[config.mk]
export PLATFORM = ihp-sg13g2
export DESIGN_NAME = sdram_cmd_gen
export DESIGN_NICKNAME = d
export VERILOG_FILES = /design/src/rtl/sdram_types.sv /design/src/rtl/sdram_row_tbl.sv /design/src/rtl/sdram_cmd_gen.sv
export SDC_FILE = /design/constraint.sdc
export NUM_CORES = 1
export LEC_CHECK = 0
export BUFFER_PORTS_ARGS = -buffer_cell sg13g2_buf_2
export CAP_MARGIN = 5
export CORE_ASPECT_RATIO = 0.8
export CORE_MARGIN = 22
export CORE_UTILIZATION = 35
export DETAILED_ROUTE_END_ITERATION = 12
export GPL_ROUTABILITY_DRIVEN = 0
export SYNTH_ARGS = -nofsm -noshare
export SYNTH_HDL_FRONTEND = slang
export SYNTH_SLANG_ARGS = --single-unit
[constraint.sdc]
create_clock -name clkSDRAM -period 3.4 [get_ports clkSDRAM]
set_clock_uncertainty 0.05 [all_clocks]
set_input_delay 0.17 -clock clkSDRAM [delete_from_list [all_inputs] [get_ports clkSDRAM]]
set_output_delay 0.17 -clock clkSDRAM [all_outputs]
set_load 0.01 [all_outputs]
[src/rtl/sdram_types.sv]
// Shared command encoding, command-FIFO word layout and request address
// field positions for the SDRAM command generator and its helpers.
package sdram_types;

    // Commands understood by the I/O engine.
    typedef enum logic [2:0] {
        NOP   = 3'd0,
        PALL  = 3'd1,
        REF   = 3'd2,
        MRS   = 3'd3,
        ACT   = 3'd4,
        PRE   = 3'd5,
        READ  = 3'd6,
        WRITE = 3'd7
    } cmd_t;

    // Payload: column plus a 16-bit field that carries the row (ACT),
    // the read tag (READ) or the write data (WRITE).
    typedef struct packed {
        logic [8:0]  column;
        logic [15:0] data;
    } cmd_payload_t;

    // One command-FIFO word.
    typedef struct packed {
        cmd_t         cmd;
        logic [1:0]   ba;
        cmd_payload_t d;
    } data_t;

    // Word address layout: {bank, row, column}.
    localparam int BA_W    = 2;
    localparam int ROW_W   = 13;
    localparam int COL_W   = 9;
    localparam int BA_MSB  = 23;
    localparam int BA_LSB  = 22;
    localparam int ROW_MSB = 21;
    localparam int ROW_LSB = 9;
    localparam int COL_MSB = 8;
    localparam int COL_LSB = 0;

    localparam data_t NOP_WORD = '{cmd: NOP, ba: 2'd0, d: '{column: 9'd0, data: 16'd0}};

    // Assemble a FIFO word from its fields.
    function automatic data_t mk_word(input cmd_t cmd, input logic [BA_W-1:0] ba,
                                      input logic [COL_W-1:0] column, input logic [15:0] data);
        data_t w;
        w.cmd      = cmd;
        w.ba       = ba;
        w.d.column = column;
        w.d.data   = data;
        return w;
    endfunction

endpackage

[src/rtl/sdram_row_tbl.sv]
// Per-bank open-row table: one open flag and one row address per bank.
// Lookup is combinational from the flops; updates take effect next cycle.
module sdram_row_tbl
    import sdram_types::*;
(
    input  logic             clk,
    input  logic             srst,
    input  logic [BA_W-1:0]  lookup_ba,
    input  logic [ROW_W-1:0] lookup_row,
    output logic             lookup_open,
    output logic             lookup_hit,
    input  logic             set_en,
    input  logic [BA_W-1:0]  set_ba,
    input  logic [ROW_W-1:0] set_row,
    input  logic             clr_en,
    input  logic [BA_W-1:0]  clr_ba,
    input  logic             clr_all
);

    localparam int NBANK = 1 << BA_W;

    logic [NBANK-1:0] open_all;
    logic [ROW_W-1:0] row_all [NBANK];

    genvar gi;
    generate
        for (gi = 0; gi < NBANK; gi++) begin : g_bank
            logic             open_q, open_d;
            logic [ROW_W-1:0] row_q, row_d;

            // Next-state of one bank entry; clear-all wins, then activate, then precharge.
            always_comb begin
                open_d = open_q;
                row_d  = row_q;
                if (clr_all) begin
                    open_d = 1'b0;
                end else if (set_en && (set_ba == BA_W'(gi))) begin
                    open_d = 1'b1;
                    row_d  = set_row;
                end else if (clr_en && (clr_ba == BA_W'(gi))) begin
                    open_d = 1'b0;
                end
            end

            // Entry registers.
            always_ff @(posedge clk) begin
                if (srst) begin
                    open_q <= 1'b0;
                    row_q  <= '0;
                end else begin
                    open_q <= open_d;
                    row_q  <= row_d;
                end
            end

            assign open_all[gi] = open_q;
            assign row_all[gi]  = row_q;
        end
    endgenerate

    assign lookup_open = open_all[lookup_ba];
    assign lookup_hit  = lookup_open && (row_all[lookup_ba] == lookup_row);

endmodule

[src/rtl/sdram_cmd_gen.sv]
// SDRAM command generator: power-up init, periodic auto-refresh and
// open-row tracking, turning single-word client requests into the
// command stream for the I/O engine's command FIFO. Timing is enforced
// downstream; this block only orders commands.
module sdram_cmd_gen
    import sdram_types::*;
#(
    parameter int IN        = 4,
    parameter int NREF_INIT = 8,
    parameter int ADDR_W    = 24
) (
    input  logic              clkSDRAM,
    input  logic              reset,
    input  logic              icnt_ovf,
    input  logic              req,
    input  logic              req_we,
    input  logic [ADDR_W-1:0] req_addr,
    input  logic [15:0]       req_data,
    input  logic [IN-1:0]     req_id,
    output logic              req_ack,
    output logic              init_done,
    input  logic              fifo_full,
    output logic              fifo_wrreq,
    output data_t             fifo_in
);

    localparam logic [3:0] S_INIT_WAIT = 4'd0;
    localparam logic [3:0] S_INIT_PALL = 4'd1;
    localparam logic [3:0] S_INIT_REF  = 4'd2;
    localparam logic [3:0] S_INIT_MRS  = 4'd3;
    localparam logic [3:0] S_IDLE      = 4'd4;
    localparam logic [3:0] S_REF_PALL  = 4'd5;
    localparam logic [3:0] S_REF_REF   = 4'd6;
    localparam logic [3:0] S_ACC_PRE   = 4'd7;
    localparam logic [3:0] S_ACC_ACT   = 4'd8;
    localparam logic [3:0] S_ACC_OP    = 4'd9;

    localparam logic [2:0] LAST_INIT_REF = 3'(NREF_INIT - 1);

    logic [3:0]  state_q, state_d;
    logic        fifo_wrreq_q, fifo_wrreq_d;
    data_t       fifo_in_q, fifo_in_d;
    logic        req_ack_q, req_ack_d;
    logic        init_done_q, init_done_d;
    logic [1:0]  ref_pend_q, ref_pend_d;
    logic [2:0]  ref_cnt_q, ref_cnt_d;

    logic        ref_dec;
    logic        tbl_open, tbl_hit;
    logic        tbl_set, tbl_clr, tbl_clr_all;

    logic [BA_W-1:0]  req_ba;
    logic [ROW_W-1:0] req_row;
    logic [COL_W-1:0] req_col;
    data_t            op_word;

    assign req_ba  = req_addr[BA_MSB:BA_LSB];
    assign req_row = req_addr[ROW_MSB:ROW_LSB];
    assign req_col = req_addr[COL_MSB:COL_LSB];

    // The READ/WRITE word for the current request.
    assign op_word = req_we ? mk_word(WRITE, req_ba, req_col, req_data)
                            : mk_word(READ, req_ba, req_col, 16'(req_id));

    sdram_row_tbl u_row_tbl (
        .clk        (clkSDRAM),
        .srst       (reset),
        .lookup_ba  (req_ba),
        .lookup_row (req_row),
        .lookup_open(tbl_open),
        .lookup_hit (tbl_hit),
        .set_en     (tbl_set),
        .set_ba     (req_ba),
        .set_row    (req_row),
        .clr_en     (tbl_clr),
        .clr_ba     (req_ba),
        .clr_all    (tbl_clr_all)
    );

    // Command sequencing: every emitting state holds while the FIFO is full.
    always_comb begin
        state_d      = state_q;
        fifo_wrreq_d = 1'b0;
        fifo_in_d    = NOP_WORD;
        req_ack_d    = 1'b0;
        init_done_d  = init_done_q;
        ref_cnt_d    = ref_cnt_q;
        ref_dec      = 1'b0;
        tbl_set      = 1'b0;
        tbl_clr      = 1'b0;
        tbl_clr_all  = 1'b0;

        case (state_q)
            S_INIT_WAIT: begin
                if (icnt_ovf) begin
                    state_d = S_INIT_PALL;
                end
            end
            S_INIT_PALL: begin
                if (!fifo_full) begin
                    fifo_wrreq_d = 1'b1;
                    fifo_in_d    = mk_word(PALL, '0, '0, '0);
                    ref_cnt_d    = '0;
                    state_d      = S_INIT_REF;
                end
            end
            S_INIT_REF: begin
                if (!fifo_full) begin
                    fifo_wrreq_d = 1'b1;
                    fifo_in_d    = mk_word(REF, '0, '0, '0);
                    ref_cnt_d    = ref_cnt_q + 3'd1;
                    if (ref_cnt_q == LAST_INIT_REF) begin
                        state_d = S_INIT_MRS;
                    end
                end
            end
            S_INIT_MRS: begin
                if (!fifo_full) begin
                    fifo_wrreq_d = 1'b1;
                    fifo_in_d    = mk_word(MRS, '0, '0, '0);
                    init_done_d  = 1'b1;
                    state_d      = S_IDLE;
                end
            end
            S_IDLE: begin
                // Refresh beats the client; decisions wait while the FIFO is full
                // so that ticks arriving meanwhile are still serviced first.
                if (!fifo_full) begin
                    if (ref_pend_q != 2'd0) begin
                        state_d = S_REF_PALL;
                    end else if (req) begin
                        if (tbl_hit) begin
                            fifo_wrreq_d = 1'b1;
                            fifo_in_d    = op_word;
                            req_ack_d    = 1'b1;
                        end else if (tbl_open) begin
                            state_d = S_ACC_PRE;
                        end else begin
                            state_d = S_ACC_ACT;
                        end
                    end
                end
            end
            S_REF_PALL: begin
                if (!fifo_full) begin
                    fifo_wrreq_d = 1'b1;
                    fifo_in_d    = mk_word(PALL, '0, '0, '0);
                    tbl_clr_all  = 1'b1;
                    state_d      = S_REF_REF;
                end
            end
            S_REF_REF: begin
                if (!fifo_full) begin
                    fifo_wrreq_d = 1'b1;
                    fifo_in_d    = mk_word(REF, '0, '0, '0);
                    ref_dec      = 1'b1;
                    state_d      = S_IDLE;
                end
            end
            S_ACC_PRE: begin
                if (!fifo_full) begin
                    fifo_wrreq_d = 1'b1;
                    fifo_in_d    = mk_word(PRE, req_ba, '0, '0);
                    tbl_clr      = 1'b1;
                    state_d      = S_ACC_ACT;
                end
            end
            S_ACC_ACT: begin
                if (!fifo_full) begin
                    fifo_wrreq_d = 1'b1;
                    fifo_in_d    = mk_word(ACT, req_ba, '0, 16'(req_row));
                    tbl_set      = 1'b1;
                    state_d      = S_ACC_OP;
                end
            end
            S_ACC_OP: begin
                if (!fifo_full) begin
                    fifo_wrreq_d = 1'b1;
                    fifo_in_d    = op_word;
                    req_ack_d    = 1'b1;
                    state_d      = S_IDLE;
                end
            end
            default: begin
                state_d = S_INIT_WAIT;
            end
        endcase
    end

    // Pending-refresh counter: ticks after init add, emitted REFs subtract, saturating at 3.
    always_comb begin
        ref_pend_d = ref_pend_q;
        case ({icnt_ovf && init_done_q, ref_dec})
            2'b10:   if (ref_pend_q != 2'd3) ref_pend_d = ref_pend_q + 2'd1;
            2'b01:   ref_pend_d = ref_pend_q - 2'd1;
            default: ref_pend_d = ref_pend_q;
        endcase
    end

    // State and registered outputs.
    always_ff @(posedge clkSDRAM) begin
        if (reset) begin
            state_q      <= S_INIT_WAIT;
            fifo_wrreq_q <= 1'b0;
            fifo_in_q    <= NOP_WORD;
            req_ack_q    <= 1'b0;
            init_done_q  <= 1'b0;
            ref_pend_q   <= 2'd0;
            ref_cnt_q    <= 3'd0;
        end else begin
            state_q      <= state_d;
            fifo_wrreq_q <= fifo_wrreq_d;
            fifo_in_q    <= fifo_in_d;
            req_ack_q    <= req_ack_d;
            init_done_q  <= init_done_d;
            ref_pend_q   <= ref_pend_d;
            ref_cnt_q    <= ref_cnt_d;
        end
    end

    assign fifo_wrreq = fifo_wrreq_q;
    assign fifo_in    = fifo_in_q;
    assign req_ack    = req_ack_q;
    assign init_done  = init_done_q;

endmodule

# Word level (Yosys, flattened, before mapping)
# Index checks and enable logic that the tools add are counted.
# totals
ff_bits	98
latch_bits	0
mem_bits_rw	0
rom_bits	0
input_bits	50
output_inout_bits	33
memories	0
# op_classes
add_sub_neg	3
mul	0
n_div	0
magnitude_cmp	2
n_eq_ne	29
shift	0
n_mux	55
bitwise_logic	3
reduce_logical	32
# op_table
cell	n
30-bit two-way mux	7
30-bit case mux with 7 select lines	1
29-bit two-way mux	2
28-bit two-way mux	2
4-bit two-way mux	13
4-bit case mux with 8 select lines	1
13-bit binary-select mux with 2-bit select	1
13-bit two-way mux	2
2-bit != test, second input constant	11
1-bit two-way mux	18
4-bit by 3-bit == test with 1-bit output, second input constant	4
2-bit nonzero test	7
13-bit == test	1
2-bit AND reduction	6
11-bit AND reduction	1
1-bit logical AND	10
4-bit by 2-bit == test with 1-bit output, second input constant	2
4-bit == test, second input constant	2
8-bit OR reduction	1
2-bit == test, second input constant	3
3-bit two-way mux	2
3-bit != test, second input constant	2
3-bit case mux with 2 select lines	1
2-bit OR reduction	3
other kinds (18)	21

# Depth between registers and ports, before layout
# Gate-level depths: netlist of run 1.
# depth
ltp_word	11
mapped_depth	10
ltp_nobuf	6

# By module
# A second synthesis of run 1 with hierarchy kept.
# hier_totals
hier_cells	517
area_unflattened_um2	9105.9
# modules_own_cells
mod	instances	cells_per_inst	area_each_um2	seq_area_each_um2
sdram_row_tbl	1	309	5390.4	2743.4
sdram_cmd_gen	1	208	3715.5	2057.5

# Least setup slack after synthesis of run 1
# No wires, ideal clock.
# synth_timing
path_type	input-to-reg
startpoint	input port req_addr[22]
endpoint	register fifo_in_q (netlist bit fifo_in[10])
setup_time_ps	128
arrival_time_ps	1396
t_required_ps	3222
slack_ps	1826
cell_stages	9
cell_sequence	buf_8 buf_16 mux4_1 xnor2_1 nand4_1 nor4_2 nand4_1 buf_2 o21ai_1
# synth_between
elab_chain_len	11
word_cells_on_any_way	13
cone_classes	eq/ne: 1; mux: 10; bitwise: 1; reduce/logical: 1
# synth_rtl
item	line_no	source
start: declaration	sdram_cmd_gen.sv:17	input logic [ADDR_W-1:0] req_addr,
2-bit NOT with 3-bit output (implied by the code)	sdram_row_tbl.sv:62	assign lookup_hit = lookup_open && (row_all[lookup_ba] == lookup_row);
13-bit binary-select mux with 2-bit select	sdram_row_tbl.sv:62	
13-bit two-way mux (implied by the code) (2 in a row)	sdram_row_tbl.sv:62	
13-bit == test	sdram_row_tbl.sv:62	
1-bit logical AND *	sdram_row_tbl.sv:62	
30-bit two-way mux *	sdram_cmd_gen.sv:132	if (tbl_hit) begin
30-bit two-way mux *	sdram_cmd_gen.sv:131	end else if (req) begin
30-bit two-way mux *	sdram_cmd_gen.sv:129	if (ref_pend_q != 2'd0) begin
30-bit two-way mux *	sdram_cmd_gen.sv:128	if (!fifo_full) begin
30-bit case mux with 7 select lines *	sdram_cmd_gen.sv:93	case (state_q)
end signal: assignment	sdram_cmd_gen.sv:213	fifo_in_q <= fifo_in_d;
end: declaration	sdram_cmd_gen.sv:42	data_t fifo_in_q, fifo_in_d;
# Every way passes the cells marked *; elsewhere a longest branch is shown, timed or not. The select of a mux whose other input is x is not followed.
# A chain may end at the register's enable or synchronous reset.

# Worst setup path after layout of run 1
# layout_timing
startpoint	input port req_addr[23]
endpoint	register fifo_in_q (netlist bit fifo_in[7])
# Same word-level chain as after synthesis.

==> results of run 1 <==
layout by cell type, fill, tap and decap left out, types with 12 or more instances in the layout:
cell / count
a22oi_1: 12
o21ai_1: 24
a21oi_1: 82
buf_2: 83
nor2b_1: 14
mux4_1: 14
xnor2_1: 13
tiehi: 98
inv_1: 43
nor2_1: 17
dfrbpq_1: 98
nand2_1: 125
buf_1: 38
buf_16: 16
dlygate4sd3_1: 21
critical path: stages:
cell and delay (ns):
buf_2 0.11, buf_1 0.19, buf_1 0.21, mux4_1 0.28, xnor2_1 0.08, nand4_1 0.15, nor4_2 0.15, buf_1 0.20
nand4_1 0.24, buf_1 0.20, o21ai_1 0.12
sequential cells by signal (all words and copies together) (netlist names):
register / cells
u_row_tbl.g_bank.row_q: 52
u_row_tbl.g_bank.open_q: 4
init_done: 1
ref_pend_q: 2
fifo_in: 30
state_q: 4
req_ack: 1
fifo_wrreq: 1
ref_cnt_q: 3
through the flow:
stage | setup WS (ns) | hold slack [ns] | power, mW
finish | 1.40 | 0.0200 | 3.13
CTS | 1.39 | 0.00254 | 3.15
detailed placement | 1.07 | 0.242 | 2.05
global route | 1.26 | 0.0183 | 3.25
global placement | 1.11 | 0.238 | 2.05
floorplan | 1.83 | 0.210 | 1.96
final timing paths:
| path | endpoint | from | slack (ns) | cells after the start |
|---|---|---|---|---|
| setup / recovery | fifo_in[7] | req_addr[23] | 1.40 | 11 |
| hold / removal | fifo_in[7] | req_data[7] | 0.02 | 3 |
| setup reg to reg | fifo_in[7] | ref_pend_q[1] | 1.50 | 8 |
| hold reg to reg | u_row_tbl.g_bank[3].row_q[3] | u_row_tbl.g_bank[3].row_q[3] | 0.25 | 2 |
power by group through the flow:
stage	Clock, mW	Combinational (mW)	Sequential, mW
finish	1.08	0.420	1.64
global route	1.14	0.472	1.64
CTS	1.10	0.417	1.64
detailed placement	0	0.400	1.65
global placement	0	0.398	1.65
floorplan	0	0.315	1.64
logic make-up (layout without fill, tap and decap cells):
logic type	Yosys count	after routing
compound gates	126	126
xor+xnor	14	14
buf+inv	86	202
simple gates	216	216
mux	15	15
flops	98	98
other cells	1	98
area by class of cell:
cell class,instances,area [um2],share of cell area (%)
repair buffers,142,1370,11.8
inverters,29,158,1.35
clock inverters,14,76.2,0.654
clock buffers,17,749,6.43
flip-flops and latches,98,4800,41.2
multi-input cells,371,3790,32.5
tie cells,98,711,6.10
per-layer routing:
| metal | wire (um) | track usage (%) | vias up | part of all wire (%) |
|---|---|---|---|---|
| Metal1 | - | - | 2257 | - |
| Metal2 | 9420 | 13.7 | 1850 | 49 |
| Metal3 | 9580 | 10.9 | 55 | 50 |
| Metal4 | 262 | 0 | 0 | 1.4 |
| Metal5 | 0 | 0 | - | 0 |
timing repair:
item | 4_1_cts | 5_1_grt
hold buffers | 21 | 0
setup buffers | 0 | 0
hold endpoints to repair | 22 | 0
setup endpoints to repair | 0 | 0
==> impl_metrics.env, run 1 <==
export IMPL_status="complete, but fails checks"
export IMPL_violations="fanout limit"
export IMPL_num_tap_cells=0
export IMPL_p_seq_share_pct=52.2
export IMPL_stdcell_area_um2=11700
export IMPL_synth_most_common_cell="nand2_1"
export IMPL_postPlaceCellArea_um2=10500
export IMPL_grt_max_degree=17
export IMPL_dieArea_um2=42800
export IMPL_p_leak_nw=958
export IMPL_avgSynthCellArea_um2=16.6
export IMPL_cts_tree="done"
export IMPL_tightest_slew_ns=0.407
export IMPL_core_area_um2=26100
export IMPL_syn_cell_area_um2=9260
export IMPL_routedWlPerCell_um=25.1
export IMPL_post_cts_resized=0
export IMPL_root_buffer="buf_8"
export IMPL_drt_first_pass_iters=4
export IMPL_drt_iter0_markers=156
export IMPL_numClockSinks=98
export IMPL_synthSimpleGateAreaFrac_pct=19.8
export IMPL_routed_via_density=5.41
export IMPL_cp_required_ns=3.51
export IMPL_pwr_share_clk_pct=34.4
export IMPL_first_global_vias=4317
export IMPL_p_per_area_nw_per_um2=269
export IMPL_synthMuxAreaShare_pct=5.96
export IMPL_fillers=1567
export IMPL_place_hpwl_um=14800
export IMPL_routed_via_count=4162
export IMPL_hold_class="input pin to register"
export IMPL_cap_violations=0
export IMPL_drive_gt1_share_pct=14.3
export IMPL_grt_util_all_layers_pct=6.09
export IMPL_synth_xor_area_share_pct=2.20
export IMPL_cts_max_path_buffers=2
export IMPL_grt_pass1_wl_um=29500
export IMPL_synth_cells_most_frequent="nand2_1, dfrbpq_1, a21oi_1"
export IMPL_startpoint_type="input pin"
export IMPL_critPathMaxFanout=8
export IMPL_hold_violations=0
export IMPL_drc_errors=0
export IMPL_synth_top_area_cell="dfrbpq_1"
export IMPL_p_sw_share_pct=19.9
export IMPL_io_buffers=82
export IMPL_drv_fanout=1
export IMPL_synth_compound_area_share_pct=12.9
export IMPL_place_inst=717
export IMPL_clk_pin_slew_ns=0.03
export IMPL_setup_viol=0
export IMPL_area_growth_pct=25.9
export IMPL_critical_path_class="input pin to register"
export IMPL_htreeDepth=4
export IMPL_synth_top_area_share_pct=51.9
export IMPL_start_util_pct=35.5
export IMPL_yosys_warnings=1
export IMPL_p_switching_mw=0.623
export IMPL_die_x_um=226
export IMPL_instances_no_fill=769
export IMPL_fmax_ghz=0.500
export IMPL_num_rows=38
export IMPL_synth_seq_cells=98
export IMPL_antenna_cells=0
export IMPL_postRouteAntennaNets=0
export IMPL_yosys_top_cells_area="dfrbpq_1, nand2_1, a21oi_1"
export IMPL_numCtsBuffers=17
export IMPL_synth_comb_area_leader="simple AND/OR/NAND/NOR gates"
export IMPL_peakVddDrop_v=0.00537
export IMPL_fin_util_pct=44.7
export IMPL_finalNetCount=807
export IMPL_power_frac_comb_pct=13.4
export IMPL_yosysSeqAreaShare_pct=51.9
export IMPL_synth_distinct_cells=33
export IMPL_synth_cells=556
export IMPL_synth_ff_type="dfrbpq_1"
export IMPL_endpoint_kind="register"
export IMPL_grt_ovfl_total=0
export IMPL_chipHeight_um=189
export IMPL_wl_um=19300
export IMPL_ios=83
export IMPL_drv_slew=0
export IMPL_cp_arrival_ns=2.11
export IMPL_rsz0062_at_grt="no"
export IMPL_period_minus_slack_ns=2.00
export IMPL_setup_tns_ns=0
export IMPL_finalCritPeriodShare_pct=58.9
export IMPL_relSlewSlack_pct=83.8
export IMPL_internal_power_mw=2.51
export IMPL_clkLatencyLatePin_ns=0.30
export IMPL_antenna_found_initial=0
No activity file was read; power rests on OpenSTA's default activity.
==> run 2, diff against run 1 <==
Clock period 3.4 ns to 1.8 ns, I/O delays scaled along.
==> impl_metrics.env, run 2 (synthesis results as in run 1) <==
export IMPL_cp_required_ns=1.92
export IMPL_reg2reg_to="fifo_in[7]"
export IMPL_drt_first_pass_iters=4
export IMPL_critical_path_class="register to register"
export IMPL_grt_pass1_wl_um=30900
export IMPL_relSlewSlack_pct=85.6
export IMPL_setup_tns_ns=0
export IMPL_routed_via_count=4337
export IMPL_wl_metal2_um=9790
export IMPL_drive_gt1_share_pct=14.9
export IMPL_holdPathStages=4
export IMPL_r2r_cells=8
export IMPL_grt_max_degree=17
export IMPL_num_rows=38
export IMPL_clkLatencyLatePin_ns=0.30
export IMPL_status="complete, but fails checks"
export IMPL_ios=83
export IMPL_core_area_um2=26100
export IMPL_period_minus_slack_ns=1.67
export IMPL_drv_slew=0
export IMPL_cts_setup_buffers=0
export IMPL_routedWlPerCell_um=24.6
export IMPL_num_tap_cells=0
export IMPL_endpoint_kind="register"
export IMPL_drc_errors=0
export IMPL_hold_ws_ns=0.0235
export IMPL_place_hpwl_um=15100
export IMPL_dieArea_um2=42800
export IMPL_finalNetCount=843
export IMPL_first_global_vias=4572
export IMPL_hold_class="input pin to register"
export IMPL_die_x_um=226
export IMPL_p_leak_nw=935
export IMPL_start_util_pct=35.5
export IMPL_critPathMaxFanout=8
export IMPL_htreeDepth=4
export IMPL_numClockSinks=98
export IMPL_timing_rr_start="state_q[3]"
export IMPL_wl_metal3_um=9750
export IMPL_clk_pin_slew_ns=0.03
export IMPL_finalCritPeriodShare_pct=92.8
export IMPL_root_buffer="buf_8"
export IMPL_cp_arrival_ns=1.79
export IMPL_cts_max_path_buffers=2
export IMPL_io_buffers=82
export IMPL_startpoint_type="register"
export IMPL_tightest_slew_ns=0.361
export IMPL_rsz0062_at_grt="no"
export IMPL_chipHeight_um=189
export IMPL_reg2reg_slack_ns=0.13
export IMPL_hold_violations=0
export IMPL_routed_via_density=5.39
export IMPL_setup_viol=0
export IMPL_cap_violations=0
export IMPL_final_common_cell="nand2_1"
export IMPL_antenna_found_initial=0
export IMPL_fmax_ghz=0.599
export IMPL_drt_iter0_markers=197
export IMPL_violations="fanout limit"
export IMPL_min_to="ref_pend_q[1]"
export IMPL_area_growth_pct=31.2
export IMPL_layout_common_cells="nand2_1, dfrbpq_1, tiehi"
export IMPL_wl_um=19800
export IMPL_drv_fanout=1
export IMPL_largest_register_ffs=52
export IMPL_peakVddDrop_v=0.00859
export IMPL_cts_tree="done"
export IMPL_grt_ovfl_total=0
export IMPL_antenna_cells=0
export IMPL_fillers=1544
export IMPL_numCtsBuffers=17
export IMPL_p_per_area_nw_per_um2=492
export IMPL_grt_util_all_layers_pct=6.27
export IMPL_postRouteAntennaNets=0
export IMPL_route_metal4_wl_um=252
export IMPL_top_register="u_row_tbl.g_bank.row_q"
export IMPL_hp_start="icnt_ovf"
## run 2: cell types whose count changed in the layout (fill, tap and decap cells not counted)
cell,before,now
buf_1,38,49
buf_2,83,88
nor4_2,1,2
dlygate4sd3_1,21,37
nor4_1,4,3
buf_8,1,5
## run 2: power by group
group	switching [mW]	internal (mW)	total (mW)
Sequential	0.0468	3.06	3.10
Clock	0.671	1.35	2.02
Combinational	0.468	0.377	0.845
## run 2: area by class of cell
cell class	instances	area, um2	share of cell area [%]
inverters	29	158	1.30
clock inverters	14	76.2	0.627
clock buffers	17	749	6.17
multi-input cells	371	3800	31.3
flip-flops and latches	98	4800	39.5
repair buffers	178	1850	15.3
tie cells	98	711	5.86
## run 2: through the flow
stage               instance area, um2  power, mW  utilization, %  cells  worst slack [ns]
finish                           12100       5.97            46.6    805             0.130
global route                     12100       6.19            46.6    805           0.00395
CTS                              12100       5.99            46.6    805            0.0176
detailed placement               10700       3.90            41.1    737            0.0392
global placement                 10700       3.90            41.1    737            0.0531
floorplan                         9960       3.70               -    653             0.306
## run 2: worst max-delay path: stages (launching register included)
cell and delay (ns):
dfrbpq_1 0.23, nor4_2 0.24, and3_1 0.18, nand2_1 0.07, nor4_2 0.16, nand4_1 0.21, buf_1 0.19, buf_1 0.11
o21ai_1 0.08
## run 2: metal layers
layer | track usage [%] | share of wire (%) | vias up
Metal5 | 0 | 0 | -
Metal2 | 14.0 | 49 | 1950
Metal4 | 0.0103 | 1.3 | 0
Metal3 | 11.3 | 49 | 54
Metal1 | - | - | 2333
## run 2: how the worst max path moves through the flow
stage / startpoint / endpoint / slack (ns) / cells past startpoint
detailed placement: req_addr[22] / fifo_in[7] / 0.04 / 10
CTS: state_q[3] / fifo_in[7] / 0.02 / 8
finish: state_q[3] / fifo_in[7] / 0.13 / 8
global placement: req_addr[22] / fifo_in[7] / 0.05 / 10
floorplan: req_addr[22] / fifo_in[10] / 0.31 / 9
global route: state_q[3] / fifo_in[9] / 0.004 / 8
## run 2: what timing repair did
| action | CTS | global route |
|---|---|---|
| endpoints found under the hold margin | 81 | 0 |
| setup endpoints to repair | 0 | 34 |
| gates resized for setup | 0 | 1 |
| hold buffers | 37 | 0 |
==> run 3, diff against run 2 <==
Settings changed: CAP_MARGIN 5 to 20, CORE_ASPECT_RATIO 0.8 to not set.
==> impl_metrics.env, run 3 (synthesis results as in run 1) <==
export IMPL_hp_start="icnt_ovf"
export IMPL_tightest_slew_ns=0.336
export IMPL_routed_via_density=5.57
export IMPL_drt_first_pass_iters=4
export IMPL_grt_pass1_wl_um=31500
export IMPL_antenna_cells=0
export IMPL_root_buffer="buf_8"
export IMPL_drt_iter0_markers=214
export IMPL_critPathMaxFanout=7
export IMPL_drc_errors=0
export IMPL_fmax_ghz=0.631
export IMPL_startpoint_type="register"
export IMPL_hold_violations=0
export IMPL_cts_setup_buffers=0
export IMPL_fillers=1480
export IMPL_grt_ovfl_total=0
export IMPL_grt_max_degree=17
export IMPL_cap_violations=0
export IMPL_relSlewSlack_pct=86.6
export IMPL_clkLatencyLatePin_ns=0.30
export IMPL_critical_path_class="register to register"
export IMPL_drv_fanout=1
export IMPL_dieArea_um2=42700
export IMPL_finalNetCount=840
export IMPL_fin_ws_ns=0.216
export IMPL_routedWlPerCell_um=25.7
export IMPL_fin_util_pct=47.0
export IMPL_layout_common_cells="nand2_1, dfrbpq_1, tiehi"
export IMPL_numClockSinks=98
export IMPL_die_x_um=207
export IMPL_start_util_pct=35.9
export IMPL_htreeDepth=4
export IMPL_hold_class="input pin to register"
export IMPL_postRouteAntennaNets=0
export IMPL_antenna_found_initial=0
export IMPL_ios=83
export IMPL_io_buffers=82
export IMPL_cp_arrival_ns=1.70
export IMPL_num_rows=42
export IMPL_period_minus_slack_ns=1.58
export IMPL_largest_register_ffs=52
export IMPL_wl_um=20600
export IMPL_p_per_area_nw_per_um2=494
export IMPL_chipHeight_um=207
export IMPL_final_common_cell="nand2_1"
export IMPL_finalCritPeriodShare_pct=88.0
export IMPL_place_hpwl_um=15300
export IMPL_grt_util_all_layers_pct=6.52
export IMPL_rsz0062_at_grt="no"
export IMPL_endpoint_kind="register"
export IMPL_setup_viol=0
export IMPL_cts_tree="done"
export IMPL_numCtsBuffers=17
export IMPL_routed_via_count=4466
export IMPL_hold_ws_ns=0.0255
export IMPL_postPlaceCellArea_um2=10700
export IMPL_drive_gt1_share_pct=15.1
export IMPL_violations="fanout limit"
export IMPL_cp_required_ns=1.92
export IMPL_p_leak_nw=927
export IMPL_stdcell_area_um2=12100
export IMPL_area_growth_pct=30.7
export IMPL_core_area_um2=25800
export IMPL_status="complete, but fails checks"
export IMPL_top_register="u_row_tbl.g_bank.row_q"
export IMPL_first_global_vias=4634
export IMPL_timing_rr_start="u_row_tbl.g_bank[2].row_q[2]"
export IMPL_crit_start="u_row_tbl.g_bank[2].row_q[2]"
export IMPL_num_tap_cells=0
export IMPL_cts_max_path_buffers=2
export IMPL_peakVddDrop_v=0.0100
export IMPL_dp_slack_ns=0.0527
export IMPL_setup_tns_ns=0
export IMPL_clk_pin_slew_ns=0.03
export IMPL_drv_slew=0
[run 3: critical path: stages, from the launching register on]
cell and delay (ns):
dfrbpq_1 0.19, mux4_1 0.21, xnor2_1 0.09, nand4_1 0.19, nor4_2 0.25, a22oi_1 0.17
buf_1 0.20, nor3_2 0.09
[run 3: routing by layer]
metal   share of wire (%)  up-vias  wire length (um)  global-route usage (%)
Metal4                4.0        2               820                   0.219
Metal3                 45      107              9330                    10.4
Metal5              0.034        -                 7                       0
Metal1                  -     2335                 -                       -
Metal2                 51     2022             10400                    16.1
[run 3: what timing repair did]
| action | 4_1_cts | 5_1_grt |
|---|---|---|
| hold buffers | 37 | 0 |
| resized for setup | 0 | 1 |
| endpoints found under the setup margin | 0 | 1 |
| hold endpoints to repair | 76 | 0 |
[run 3: cell type report]
class                      instances  area [um2]  share of cell area, %
sequential                        98        4800                   39.7
inverter                          29         158                   1.30
clock inverter                    14        76.2                  0.630
multi-input combinational        371        3800                   31.4
clock buffer                      17         749                   6.19
tie                               98         711                   5.88
timing repair buffer             175        1800                   14.9
[run 3: where the power goes]
part	switching (mW)	internal, mW
Sequential	0.0429	3.06
Combinational	0.469	0.377
Clock	0.679	1.35
[run 3: through the flow]
stage / instances / total power [mW]
global route: 802 / 6.19
CTS: 802 / 5.99
detailed placement: 734 / 3.90
finish: 802 / 5.98
floorplan: 653 / 3.70
global placement: 734 / 3.90
[run 3: worst paths after layout]
| check | endpoint | slack [ns] | cells past startpoint |
|---|---|---|---|
| hold reg to reg | u_row_tbl.g_bank[0].row_q[0] | 0.25 | 2 |
| hold / removal | ref_pend_q[0] | 0.03 | 4 |
| setup / recovery | fifo_in[20] | 0.22 | 7 |
| setup reg to reg | fifo_in[20] | 0.22 | 7 |
